[src/rtl/uart_tx_feeder.sv]
// uart_tx_feeder: FIFO-buffered word feeder for uart_frame_tx.
// Accepts FRAME_WD-bit words on a valid/ready stream and issues one frame_en
// pulse per word. It then holds data_frame until tx_done and can add an
// optional idle gap after each frame.
// Optional feature: define UART_TX_FEED_TIMEOUT_EN to bound the wait for
// tx_done. The timeout sets the sticky timeout_err flag and drops the word.
module uart_tx_feeder #(
    parameter int unsigned FRAME_WD    = 8,
    parameter int unsigned DEPTH       = 16,
    parameter int unsigned GAP_CYC     = 0,
    parameter int unsigned TIMEOUT_CYC = 1_000_000
) (
    input  logic                       clk,
    input  logic                       rst,
    input  logic                       in_valid,
    input  logic [FRAME_WD-1:0]        in_data,
    output logic                       in_ready,
    output logic                       frame_en,
    output logic [FRAME_WD-1:0]        data_frame,
    input  logic                       tx_done,
    output logic                       busy,
    output logic [$clog2(DEPTH):0]     level
`ifdef UART_TX_FEED_TIMEOUT_EN
    ,
    output logic                       timeout_err
`endif
);

    localparam int unsigned AW = $clog2(DEPTH);
    localparam int unsigned LW = AW + 1;
    localparam int unsigned GW = (GAP_CYC > 0) ? $clog2(GAP_CYC + 1) : 1;
    localparam logic [LW-1:0] FULL_LVL = LW'(DEPTH);
    localparam logic [GW-1:0] GAP_LAST = GW'(GAP_CYC);

    typedef enum logic [1:0] {
        IDLE,
        WAIT_DONE,
        GAP
    } state_t;

    logic [FRAME_WD-1:0] mem [DEPTH];
    logic [AW-1:0]       wr_ptr;
    logic [AW-1:0]       rd_ptr;
    logic                push;
    logic                pop;

    state_t              state;
    state_t              state_nxt;
    logic                frame_en_nxt;
    logic [FRAME_WD-1:0] data_nxt;
    logic [GW-1:0]       gap_cnt;
    logic [GW-1:0]       gap_nxt;

`ifdef UART_TX_FEED_TIMEOUT_EN
    localparam int unsigned TW = $clog2(TIMEOUT_CYC + 1);
    localparam logic [TW-1:0] TO_LAST = TW'(TIMEOUT_CYC - 1);
    logic [TW-1:0]       to_cnt;
    logic [TW-1:0]       to_nxt;
    logic                terr_nxt;
`endif

    assign in_ready = (level != FULL_LVL) && !rst;
    assign push     = in_valid && in_ready;
    assign busy     = (state != IDLE) || (level != '0);

    // FIFO storage write; contents need no reset because level gates reads
    always_ff @(posedge clk) begin
        if (push) begin
            mem[wr_ptr] <= in_data;
        end
    end

    // FIFO pointers and occupancy; pointers wrap naturally since DEPTH is a power of 2
    always_ff @(posedge clk) begin
        if (rst) begin
            wr_ptr <= '0;
            rd_ptr <= '0;
            level  <= '0;
        end else begin
            if (push) begin
                wr_ptr <= wr_ptr + AW'(1);
            end
            if (pop) begin
                rd_ptr <= rd_ptr + AW'(1);
            end
            case ({push, pop})
                2'b10:   level <= level + LW'(1);
                2'b01:   level <= level - LW'(1);
                default: level <= level;
            endcase
        end
    end

    // FSM state and registered outputs
    always_ff @(posedge clk) begin
        if (rst) begin
            state      <= IDLE;
            frame_en   <= 1'b0;
            data_frame <= '0;
            gap_cnt    <= '0;
`ifdef UART_TX_FEED_TIMEOUT_EN
            to_cnt      <= '0;
            timeout_err <= 1'b0;
`endif
        end else begin
            state      <= state_nxt;
            frame_en   <= frame_en_nxt;
            data_frame <= data_nxt;
            gap_cnt    <= gap_nxt;
`ifdef UART_TX_FEED_TIMEOUT_EN
            to_cnt      <= to_nxt;
            timeout_err <= terr_nxt;
`endif
        end
    end

    // Next-state logic: pop the head in IDLE, wait for tx_done, then optional gap
    always_comb begin
        state_nxt    = state;
        frame_en_nxt = 1'b0;
        data_nxt     = data_frame;
        gap_nxt      = gap_cnt;
        pop          = 1'b0;
`ifdef UART_TX_FEED_TIMEOUT_EN
        to_nxt       = '0;
        terr_nxt     = timeout_err;
`endif
        case (state)
            IDLE: begin
                if (level != '0) begin
                    frame_en_nxt = 1'b1;
                    data_nxt     = mem[rd_ptr];
                    pop          = 1'b1;
                    state_nxt    = WAIT_DONE;
                end
            end
            WAIT_DONE: begin
                if (tx_done) begin
                    if (GAP_CYC > 0) begin
                        state_nxt = GAP;
                        gap_nxt   = GW'(1);
                    end else begin
                        state_nxt = IDLE;
                    end
                end
`ifdef UART_TX_FEED_TIMEOUT_EN
                else if (to_cnt == TO_LAST) begin
                    terr_nxt  = 1'b1;
                    state_nxt = IDLE;
                end else begin
                    to_nxt = to_cnt + TW'(1);
                end
`endif
            end
            GAP: begin
                if (gap_cnt == GAP_LAST) begin
                    state_nxt = IDLE;
                end else begin
                    gap_nxt = gap_cnt + GW'(1);
                end
            end
            default: state_nxt = IDLE;
        endcase
    end

endmodule

[config.mk]
export PLATFORM = ihp-sg13g2
export DESIGN_NAME = uart_tx_feeder
export DESIGN_NICKNAME = d
export VERILOG_FILES = /design/src/rtl/uart_tx_feeder.sv
export SDC_FILE = /design/constraint.sdc
export NUM_CORES = 1
export LEC_CHECK = 0
export ABC_AREA = 1
export BUFFER_PORTS_ARGS = -buffer_cell sg13g2_buf_4
export CAP_MARGIN = 20
export CORE_UTILIZATION = 60
export DETAILED_ROUTE_END_ITERATION = 8
export PLACE_DENSITY_LB_ADDON = 0.25
export SLEW_MARGIN = 40
export SYNTH_ARGS = -nofsm -noshare
export SYNTH_HDL_FRONTEND = slang
export SYNTH_SLANG_ARGS = --single-unit
[constraint.sdc]
create_clock -name clk -period 3.35 [get_ports clk]
set_input_delay 0.5025 -clock clk [delete_from_list [all_inputs] [get_ports clk]]
set_output_delay 0.5025 -clock clk [all_outputs]
set_load 0.01 [all_outputs]
-- After elaboration in Yosys (flattened, before gate mapping)
Memories as Yosys holds them, arrays and structs flattened. A register that Yosys moved wholly into a read port is not among the register bits.
Index checks and enable logic that the tools add are counted.
- register bits after elaboration: 17
- input bits: 12
- memories kept: 1
- bits in read-only memories: 0
- memory bits (writable): 128
- latch bits: 0
- memories (memory ; depth ; width ; rd ports ; clocked after memory_dff ; write ports ; line ; RTL):
    mem ; 16 ; 8 ; 1 ; 1 ; 1 ; 41 ; logic [FRAME_WD-1:0] mem [DEPTH];
- div/mod/pow operators: 0
- bitwise gates (word level): 0
- multiplexer cells: 10
- magnitude comparators: 0
- add/sub/neg operators: 5
- multiply operators: 0
- eq/ne operators: 8
- reduce and logical (&&, ||, !) cells: 10
- shift-type cells: 0
- operators by type and width (cell ; number):
    5-bit case mux with 2 select lines ; 1
    4-bit by 1-bit adder with 4-bit output (second input constant) ; 2
    2-bit two-way mux ; 3
    2-bit inequality test (second input constant) ; 3
    2-bit case mux with 3 select lines ; 1
    5-bit by 1-bit adder with 5-bit output (second input constant) ; 1
    1-bit two-way mux ; 5
    5-bit inequality test (second input constant) ; 1
    5-bit nonzero test ; 1
    5-bit by 1-bit subtractor with 5-bit output (second input constant) ; 1
    2-bit by 1-bit == test with 1-bit output (second input constant) ; 2
    2-bit == test (second input constant) ; 2
    2-bit nonzero test ; 2
    3-bit AND reduction ; 1
    1-bit logical AND ; 2
    2-bit logical NOT ; 1
    2-bit AND reduction ; 1
    1-bit adder (second input constant) ; 1
    1-bit logical NOT ; 1
    1-bit logical OR ; 1

-- Longest topological paths before layout
Gate-level depths: netlist (run 1).
- depth after elaboration: 5
- gate-level depth with buffers: 13

-- Worst setup path after synthesis (run 1)
No wires, ideal clock.
- path type: input to register
- start: input rst
- end: memory mem[15][6]
- setup time: 0.120 ns
- data required time: 3.230 ns
- arrival: 1.287 ns
- cell stages on the path: 9
- path slack: 1.943 ns
- path through: inv_1 -> nand3_1 -> buf_8 -> nor2_2 -> inv_2 -> nor3_2 -> buf_8 -> nor2_2 -> a21oi_2
- longest elaborated chain between the ends: 5
- ends and longest elaborated chain (element ; line ; RTL):
    from (decl) ; 14 ; input logic rst,
    1-bit logical NOT ; 62 ; assign in_ready = (level != FULL_LVL) && !rst;
    1-bit logical AND ; 62 ;
    1-bit logical AND ; 63 ; assign push = in_valid && in_ready;
    1-bit two-way mux ; 68 ; if (push) begin
    1-bit two-way mux (implied by the code) ; 69 ; mem[wr_ptr] <= in_data;
    to (decl) ; 41 ;
No other way between the ends.

==> impl_metrics.toml, run 1 <==
[die]
initial_core_util_pct = 61.57
number_of_tap_instances = 0
core_area_um2 = 20960
die_span_in_y_um = 181.7
die-width_um = 181.7
die_area_um2 = 33000
row_count = 38
top_level_port_count = 28

[power]
leakagePower_nw = 420.3
pwr_dens_nw_per_um2 = 352.7
worst_ir_drop_vdd_mv = 9.216

[timing]
layout_setup_ws_ns = 1.398
worstMarginPinSlew_ns = 0.3882
timing.fmax_ghz = 0.5124
slew_hr_pct = 84.52
grt_setup_unrepaired = "no"
finalSetupViolations = 0
drv_slew = 0
layout_worst_path_cycle_share_pct = 58.26
finalClockSkew_ns = 0.006291
setup-tns-final_ns = 0
drv_fanout = 1
hold_fails_final_rpt = 0
min_period_ns = 1.952

[cts]
clock_latency_ns = 0.36
cts_max_path_buffers = 3
clock-sinks = 151
cts-resized-gates = 0
clock_tree.htree_level_count = 5
number_of_buffers_created_by_cts = 49
postCtsHoldBufs = 0
tritoncts = "built"
cts_setup_buffers = 0
clkSlewWorstSetupHoldPaths_ns = 0.03
cts.root.buffer_cell = "buf_8"

[drt]
drt_pre_antenna_iters = 5
via_count = 6202
antenna_left = 0
drc_errors = 0
post_drt_via_cell_ratio = 5.946
detail_route.wl_per_cell_um = 24.46
wl_metal3_um = 10780
metal2Wirelength_um = 13340
drt_iter0_drc = 520
wl_metal4_um = 1372
detail_route.wirelength_um = 25510

[worst_setup_path]
path_cells = "inv_1 > nor2_1 > buf_1 > buf_1 > buf_1 > a21oi_1 > nand3_1 > nand3_1 > a21oi_1 > a21oi_1 > nor2_1"
crit_required_ns = 3.59
timing.critical_path.slowest_cell_delay_ns = 0.22
cpMaxStageDelayCell = "nor2_1"
crit_path_end_kind = "register"
critical_path_class = "register to register"
critical_path_arrival_ns = 2.19
worst_setup_path_start_kind = "register"
crit_path_max_fanout = 8

[grt]
overflow = 0
antenna_found_initial = 0
first_pass_grt_wire_length_um = 40850
maximum_number_of_pins_on_one_net_before_global_route_repair = 17
first_global_vias = 6141
groute.usage.overall_pct = 10.67

[finish]
final_cells = 1043
post-route-cell-area_um2 = 16000
n_antenna_cell = 0
finish.utilization_pct = 76.33
net_count_of_the_finished_layout = 1048
fraction_of_final_layout_cells_with_drive_strength_greater_than_1_pct = 10.35
nFillCells = 870
area_growth_pct = 23.99

[yosys]
synth_top_flop_cell = "dfrbpq_1"
ys_seq_elements = 151
synth-compound-area-share_pct = 16.55
muxShareOfSynthArea_pct = 0
synth_area_per_cell_um2 = 16.59
synth-seq-area-share_pct = 57.33
netlist_instances = 778
post_synth_xor_area_fraction_pct = 0.4500
synth_simple_gate_area_share_pct = 20.25
syn-cell-area_um2 = 12900
main_combinational_cell_family_by_area_after_synthesis = "simple AND/OR/NAND/NOR gates"
yosysWarningCount = 1
synthDistinctLibCells = 27

[status]
failed_checks = "fanout limit"
outcome = "finished, violations left"

[placement]
dp_hpwl_um = 18620
placed_cells = 985
detailed_place.area_um2 = 14450
gp_congestion = 0.4965
pre_cts_slack_ns = 1.451
portBuffers = 27

[min_path]
hold_path_class = "register to register"

[flow_run]
drv_cap = 0
## cell usage after synthesis (2+ instances only)
library cell  instances  area share [%]
a221oi_1             16             1.8
nor3_1                7            0.49
nor2_1               43             2.4
a22oi_1               6            0.50
dfrbpq_1            151              57
buf_2                14            0.98
xnor2_1               3            0.34
nand3_1              46             3.2
nor2b_1               4            0.28
nand2b_1             35             2.5
nor3_2                5            0.63
buf_1                24             1.3
inv_2                 2            0.11
buf_4                 9             1.0
nand2_2              16             1.3
a21oi_2               2            0.22
inv_1                28             1.2
and2_1                3            0.21
o21ai_1             154              11
a21oi_1              44             3.1
buf_8                 4            0.73
nor2_2                7            0.59
nand2_1             151             8.5
## power by group
group	switching [mW]	internal, mW	total, mW
Sequential	0.0670	2.64	2.71
Clock	0.619	1.42	2.04
Combinational	0.571	0.323	0.895
## metrics by stage
stage               hold slack, ns  power (mW)
floorplan                   0.2656       3.297
global placement            0.2767       3.573
detailed placement          0.2800       3.592
CTS                         0.2714       5.641
global route                0.2657       5.852
finish                      0.2865       5.642
## sequential cells by signal, indices dropped and copies added, names as in the netlist
register	cells
state	1
wr_ptr	4
rd_ptr	4
data_frame	8
level	5
frame_en	1
mem	128
## critical path: cells and delay by family (launching register included)
family,cells,cell delay (ns)
flip-flops,1,0.21
buffers and inverters,4,0.79
AND/OR/NAND/NOR,4,0.52
AO/OA/AOI/OAI,3,0.31
## metal layers
layer,vias to the layer above,global-route usage (%),share of wire (%)
Metal1,3131,-,-
Metal2,2844,28.36,52
Metal3,225,15.77,42
Metal4,2,0.01362,5.4
Metal5,-,0,0.071
## cell usage in the layout, fill, tap and decap left out, types with 27 or more instances in the layout
cell,instances
o21ai_1,154
nand2_1,151
dfrbpq_1,151
tiehi,151
buf_1,81
nand3_1,46
a21oi_1,44
nor2_1,43
inv_1,37
nand2b_1,35
buf_8,33
buf_4,27
## final cells by class
type,count,area [um^2],share of cell area [%]
Sequential cell,151,7397,46.23
Multi-Input combinational cell,545,4806,30.04
Clock buffer,49,1504,9.401
Tie cell,151,1096,6.850
Timing Repair Buffer,108,979.8,6.124
Inverter,30,166.9,1.043
Clock inverter,9,48.99,0.3062
## cells by family after synthesis
logic type / count (synthesis)
AOI/OAI and AO/OA: 223
xor gates and xnor gates: 4
buffers and inverters: 81
DFF: 151
other: 1
and+or+nand+nor: 318
## final timing paths
kind / start / to / slack [ns] / depth (start not counted)
worst max register to register: rd_ptr[1]$_SDFFE_PP0P_ / data_frame[6]$_SDFFE_PP0P_ / 1.40 / 11
worst min register to register: mem[4][1]$_DFFE_PP_ / mem[4][1]$_DFFE_PP_ / 0.29 / 2
worst max-delay path: rd_ptr[1]$_SDFFE_PP0P_ / data_frame[6]$_SDFFE_PP0P_ / 1.40 / 11
worst min-delay path: mem[4][1]$_DFFE_PP_ / mem[4][1]$_DFFE_PP_ / 0.29 / 2
No activity file was read; power rests on OpenSTA's default activity.
==> run 2: changes to the inputs <==
Settings changed: ABC_AREA 1 to 0, CORE_UTILIZATION 60 to 55.
Clock period 3.35 ns to 1.55 ns, I/O delays scaled along.
==> run 2 against run 1 <==
- the flow still finishes with violations (fanout limit)
- critical path depth is 6 lower
- total power is 120% higher
- first-iteration DRC count is 68% lower
- sequential power is 120% higher
- clock power is 120% higher
- combinational power is 130% higher
- critical endpoint is now busy
- setup slack worse by 1.3 ns
- clock skew is 0.0014 ns lower
- non-clock buffer count is 2 higher
- flip-flop and latch count stayed put
- register-to-register slack worse by 1.3 ns
- global-route usage is 2.1 points lower
==> impl_metrics.toml, run 2 <==
[status]
outcome = "finished, violations left"
failed_checks = "fanout limit"

[die]
die-width_um = 191.8
number_of_tap_instances = 0
top_level_port_count = 28
row_count = 41
initial_core_util_pct = 55.79
core_area_um2 = 24250
die_area_um2 = 36800
die_span_in_y_um = 191.8

[drt]
wl_metal3_um = 10060
detail_route.wirelength_um = 22680
antenna_left = 0
wl_metal4_um = 394
via_count = 4588
metal2Wirelength_um = 12230
drt_pre_antenna_iters = 4
drt_iter0_drc = 169
drc_errors = 0
post_drt_via_cell_ratio = 5.935
detail_route.wl_per_cell_um = 29.34

[timing]
drv_slew = 0
finalClockSkew_ns = 0.004848
finalSetupViolations = 0
timing.fmax_ghz = 0.6722
setup-tns-final_ns = 0
hold_fails_final_rpt = 0
slew_hr_pct = 71.54
grt_setup_unrepaired = "no"
worstMarginPinSlew_ns = 0.7137
drv_fanout = 1
min_period_ns = 1.488
layout_worst_path_cycle_share_pct = 95.97

[finish]
area_growth_pct = 20.57
mostFrequentLayoutCells = "151 x dfrbpq_1, 151 x tiehi, 134 x mux2_1"
area.sequential_um2 = 7397
largest_reg_flops = 128
multiInputGateArea_um2 = 5091
net_count_of_the_finished_layout = 778
register_containing_the_most_flip_flops_in_the_final_layout = "mem"
n_antenna_cell = 0
layout_top_registers = "mem: 128 flops, data_frame: 8 flops, level: 5 flops"
fraction_of_final_layout_cells_with_drive_strength_greater_than_1_pct = 16.69
nFillCells = 1028

[cts]
clock_latency_ns = 0.37
tritoncts = "built"
number_of_buffers_created_by_cts = 49
cts_max_path_buffers = 3
clock_tree.htree_level_count = 5
cts.root.buffer_cell = "buf_8"
clkSlewWorstSetupHoldPaths_ns = 0.03
clock-sinks = 151

[power]
report.power.total_mw = 12.54
worst_ir_drop_vdd_mv = 15.52
pwr_dens_nw_per_um2 = 768.9
leakagePower_nw = 626.3

[yosys]
ys_seq_elements = 151
netlist_top_cells_area = "dfrbpq_1 55%, mux2_1 18%, mux4_1 9.0%"
synth_top_area_share_pct = 54.68
netlist_instances = 515
library_cell_with_the_largest_summed_area_after_synthesis = "dfrbpq_1"
netlist_top_cells_count = "151 x dfrbpq_1, 134 x mux2_1, 32 x mux4_1"
synth_area_per_cell_um2 = 26.27
synth_top_flop_cell = "dfrbpq_1"
count_leader_synth = "dfrbpq_1"
syn-cell-area_um2 = 13530
yosysWarningCount = 1
synth-seq-area-share_pct = 54.68
synthDistinctLibCells = 37

[grt]
groute.usage.overall_pct = 8.572
overflow = 0
first_global_vias = 4975
antenna_found_initial = 0
maximum_number_of_pins_on_one_net_before_global_route_repair = 17
first_pass_grt_wire_length_um = 35340

[worst_setup_path]
timing.rr.start = "level[1]$_SDFFE_PP0P_"
reg2regPathDepth = 7
worst-r2r-setup-slack_ns = 0.08
cp-startpoint = "level[1]$_SDFFE_PP0P_"
crit_path_max_fanout = 7
crit_required_ns = 1.32
crit_path_end_kind = "output port"
timing.rr.end = "data_frame[0]$_SDFFE_PP0P_"
critical_path_class = "register to output port"
worst_setup_path_start_kind = "register"
critical_path_arrival_ns = 1.26
critical_path.endpoint = "busy"

[placement]
dp_hpwl_um = 16330
gp_congestion = 0.4568
portBuffers = 27

[flow_run]
drv_cap = 0

[min_path]
hold_path_class = "primary input to register"
==> run 2: what timing repair did <==
action                                  4_1_cts  5_1_grt
gates resized for setup                       0        1
hold buffers                                  0        0
setup buffers                                 0        6
endpoints found under the setup margin        0       28
==> run 2: critical path, cell delays in order (launching register included) <==
cell and delay, ns:
dfrbpq_1 0.18, buf_1 0.14, or4_1 0.30, nor2_2 0.10, nand2_1 0.07, buf_4 0.09
==> run 2: worst min path at each step <==
stage                                      end                       start  depth (start not counted)
floorplan                  mem[4][0]$_DFFE_PP_         mem[4][0]$_DFFE_PP_                          1
global placement    data_frame[0]$_SDFFE_PP0P_  data_frame[0]$_SDFFE_PP0P_                          2
detailed placement  data_frame[7]$_SDFFE_PP0P_  data_frame[7]$_SDFFE_PP0P_                          2
CTS                      state[0]$_SDFFE_PP0P_                     tx_done                          2
global route             state[0]$_SDFFE_PP0P_                     tx_done                          2
finish                   state[0]$_SDFFE_PP0P_                     tx_done                          2
==> run 2: power by group <==
group / switching [mW] / internal, mW
sequential: 0.177 / 5.88
clock: 1.32 / 3.07
combinational: 0.963 / 1.13
total: 2.46 / 10.1
==> run 2: cell families after synthesis <==
group	after synthesis	share of synthesized area, %
other	1	0.05364
buffers and inverters	68	7.671
DFF	151	54.68
xor gates and xnor gates	3	0.3219
AOI/OAI and AO/OA	50	4.327
muxes	166	26.98
and+or+nand+nor	76	5.968
==> run 2: metrics by stage <==
stage	hold WS, ns	worst slack, ns	std cells	area (um^2)	utilization (%)
final	0.03519	0.06245	773	16310	67.27
after global routing	0.02062	0.004090	773	16310	67.27
after CTS	0.01834	0.02376	767	16230	66.94
after floorplan	0.2986	0.3485	665	14620	-
after detailed placement	0.2954	0.01905	709	14680	60.53
after global placement	0.2916	0.01561	709	14680	60.53
==> run 2: layer usage <==
metal / part of all wire [%] / up-vias / global-route usage [%]
Metal1: - / 2390 / -
Metal2: 54 / 2101 / 21.18
Metal3: 44 / 95 / 13.84
Metal4: 1.7 / 2 / 0
Metal5: 0 / - / 0
==> run 2: cell type report <==
class                      instances  area share [%]
multi-input combinational        295           31.21
clock buffer                      49           9.220
inverter                           8          0.4449
tie                              151           6.718
clock inverter                     9          0.3003
sequential                       151           45.35
timing repair buffer             110           6.762
==> run 3: changes to the inputs <==
==> constraint.sdc (replaced) <==
create_clock -name clk -period 1.55 [get_ports clk]
set_input_delay 0.0775 -clock clk [delete_from_list [all_inputs] [get_ports clk]]
set_output_delay 0.0775 -clock clk [all_outputs]
set_load 0.01 [all_outputs]
==> run 3 against run 2 <==
- the run still ends with fanout limit unresolved
- clock power about the same
- worst hold slack better by 0.045 ns
- first-iteration DRC count up 28%
- critical path depth up 1
- cell area up 0.44%
- routed wire length about the same
- core utilization up 0.30 points
- sequential power about the same
- critical endpoint is now mem[0][0]$_DFFE_PP_
==> impl_metrics.toml, run 3 (synthesis results as in run 2) <==
[worst_setup_path]
critical_path_arrival_ns = 1.67
reg2regPathDepth = 6
worst_setup_path_start_kind = "register"
crit_path_end_kind = "register"
crit_required_ns = 1.80
crit_path_max_fanout = 8
critical_path_class = "register to register"

[grt]
antenna_found_initial = 0
overflow = 0
first_pass_grt_wire_length_um = 34890
groute.usage.overall_pct = 8.521
maximum_number_of_pins_on_one_net_before_global_route_repair = 17
first_global_vias = 4837

[die]
row_count = 41
number_of_tap_instances = 0
die_area_um2 = 36800
die-width_um = 191.8
initial_core_util_pct = 55.79
die_span_in_y_um = 191.8
top_level_port_count = 28
core_area_um2 = 24250

[min_path]
hold_path_class = "primary input to register"
worst_hold_path.num_cells = 3

[drt]
drc_errors = 0
via_count = 4521
drt_pre_antenna_iters = 4
wl_metal3_um = 9827
drt_iter0_drc = 217
wl_metal4_um = 433
detail_route.wl_per_cell_um = 29.55
antenna_left = 0
detail_route.wirelength_um = 22690
metal2Wirelength_um = 12430
post_drt_via_cell_ratio = 5.887

[cts]
cts_max_path_buffers = 3
clock-sinks = 151
cts-resized-gates = 0
clock_latency_ns = 0.37
clkSlewWorstSetupHoldPaths_ns = 0.03
cts.root.buffer_cell = "buf_8"
number_of_buffers_created_by_cts = 49
tritoncts = "built"
clock_tree.htree_level_count = 5

[finish]
largest_reg_flops = 128
final_cells = 768
area_growth_pct = 21.11
layout_top_registers = "mem: 128 flops, data_frame: 8 flops, level: 5 flops"
register_containing_the_most_flip_flops_in_the_final_layout = "mem"
n_antenna_cell = 0
mostFrequentLayoutCells = "151 x dfrbpq_1, 151 x tiehi, 134 x mux2_1"
fraction_of_final_layout_cells_with_drive_strength_greater_than_1_pct = 17.19
nFillCells = 1052
net_count_of_the_finished_layout = 773

[timing]
grt_setup_unrepaired = "no"
hold_fails_final_rpt = 0
worstMarginPinSlew_ns = 0.6199
drv_fanout = 1
layout_setup_ws_ns = 0.1322
min_period_ns = 1.418
layout_worst_path_cycle_share_pct = 91.47
finalSetupViolations = 0
timing.fmax_ghz = 0.7053
setup-tns-final_ns = 0
drv_slew = 0
fin_hold_ws_ns = 0.08034
slew_hr_pct = 75.28
finalClockSkew_ns = 0.006177

[status]
outcome = "finished, violations left"
failed_checks = "fanout limit"

[placement]
gp_congestion = 0.4573
portBuffers = 27
placed_cells = 696
dp_hpwl_um = 16190
pre_cts_slack_ns = 0.05681

[flow_run]
drv_cap = 0

[power]
pwr_dens_nw_per_um2 = 765.1
worst_ir_drop_vdd_mv = 19.18
leakagePower_nw = 617.6
## run 3: cell count changes in the layout (fill, tap and decap cells not counted), sizes merged
cell,delta
buf,-11
dlygate4sd3,+6
## run 3: cell type report
class,count,area [um^2],share of cell area (%)
repair buffers,105,1179,7.197
clock buffers,49,1504,9.180
clock inverters,9,48.99,0.2990
multi-input cells,295,5088,31.05
inverters,8,72.58,0.4429
flip-flops and latches,151,7397,45.14
tie cells,151,1096,6.688
## run 3: path summary, 6_finish.rpt
check	startpoint	end	slack, ns
hold / removal	in_data[1]	mem[12][1]$_DFFE_PP_	0.08
setup reg to reg	level[1]$_SDFFE_PP0P_	mem[0][0]$_DFFE_PP_	0.13
hold reg to reg	data_frame[0]$_SDFFE_PP0P_	data_frame[0]$_SDFFE_PP0P_	0.30
setup / recovery	level[1]$_SDFFE_PP0P_	mem[0][0]$_DFFE_PP_	0.13
## run 3: routing by layer
| metal | GRT usage [%] | vias up | part of all wire, % |
|---|---|---|---|
| Metal1 | - | 2380 | - |
| Metal2 | 21.25 | 2062 | 55 |
| Metal3 | 13.54 | 77 | 43 |
| Metal4 | 0.08485 | 2 | 1.9 |
| Metal5 | 0 | - | 0.022 |
## run 3: through the flow
stage	cell area, um^2	power, mW	util, %
floorplan	14620	7.699	-
global placement	14640	8.079	60.36
detailed placement	14640	8.116	60.36
CTS	16290	12.54	67.17
global route	16390	12.96	67.57
finish	16390	12.54	67.57
## run 3: repair_timing
item / in CTS / in global routing
hold endpoints to repair: 16 / 0
hold buffers: 6 / 0
endpoints found under the setup margin: 0 / 48
setup buffers: 0 / 8
## run 3: report_power, final
| part | internal [mW] | switching [mW] | total [mW] |
|---|---|---|---|
| registers | 5.88 | 0.172 | 6.05 |
| logic | 1.14 | 0.934 | 2.07 |
| clock network | 3.07 | 1.34 | 4.41 |
| total | 10.1 | 2.45 | 12.5 |
## run 3: critical path, cell delays in order (launching register included)
cell and delay, ns:
dfrbpq_1 0.19, nor4_2 0.05, a21o_2 0.22, inv_16 0.04, buf_4 0.10, nand3_1 0.45
mux2_1 0.24
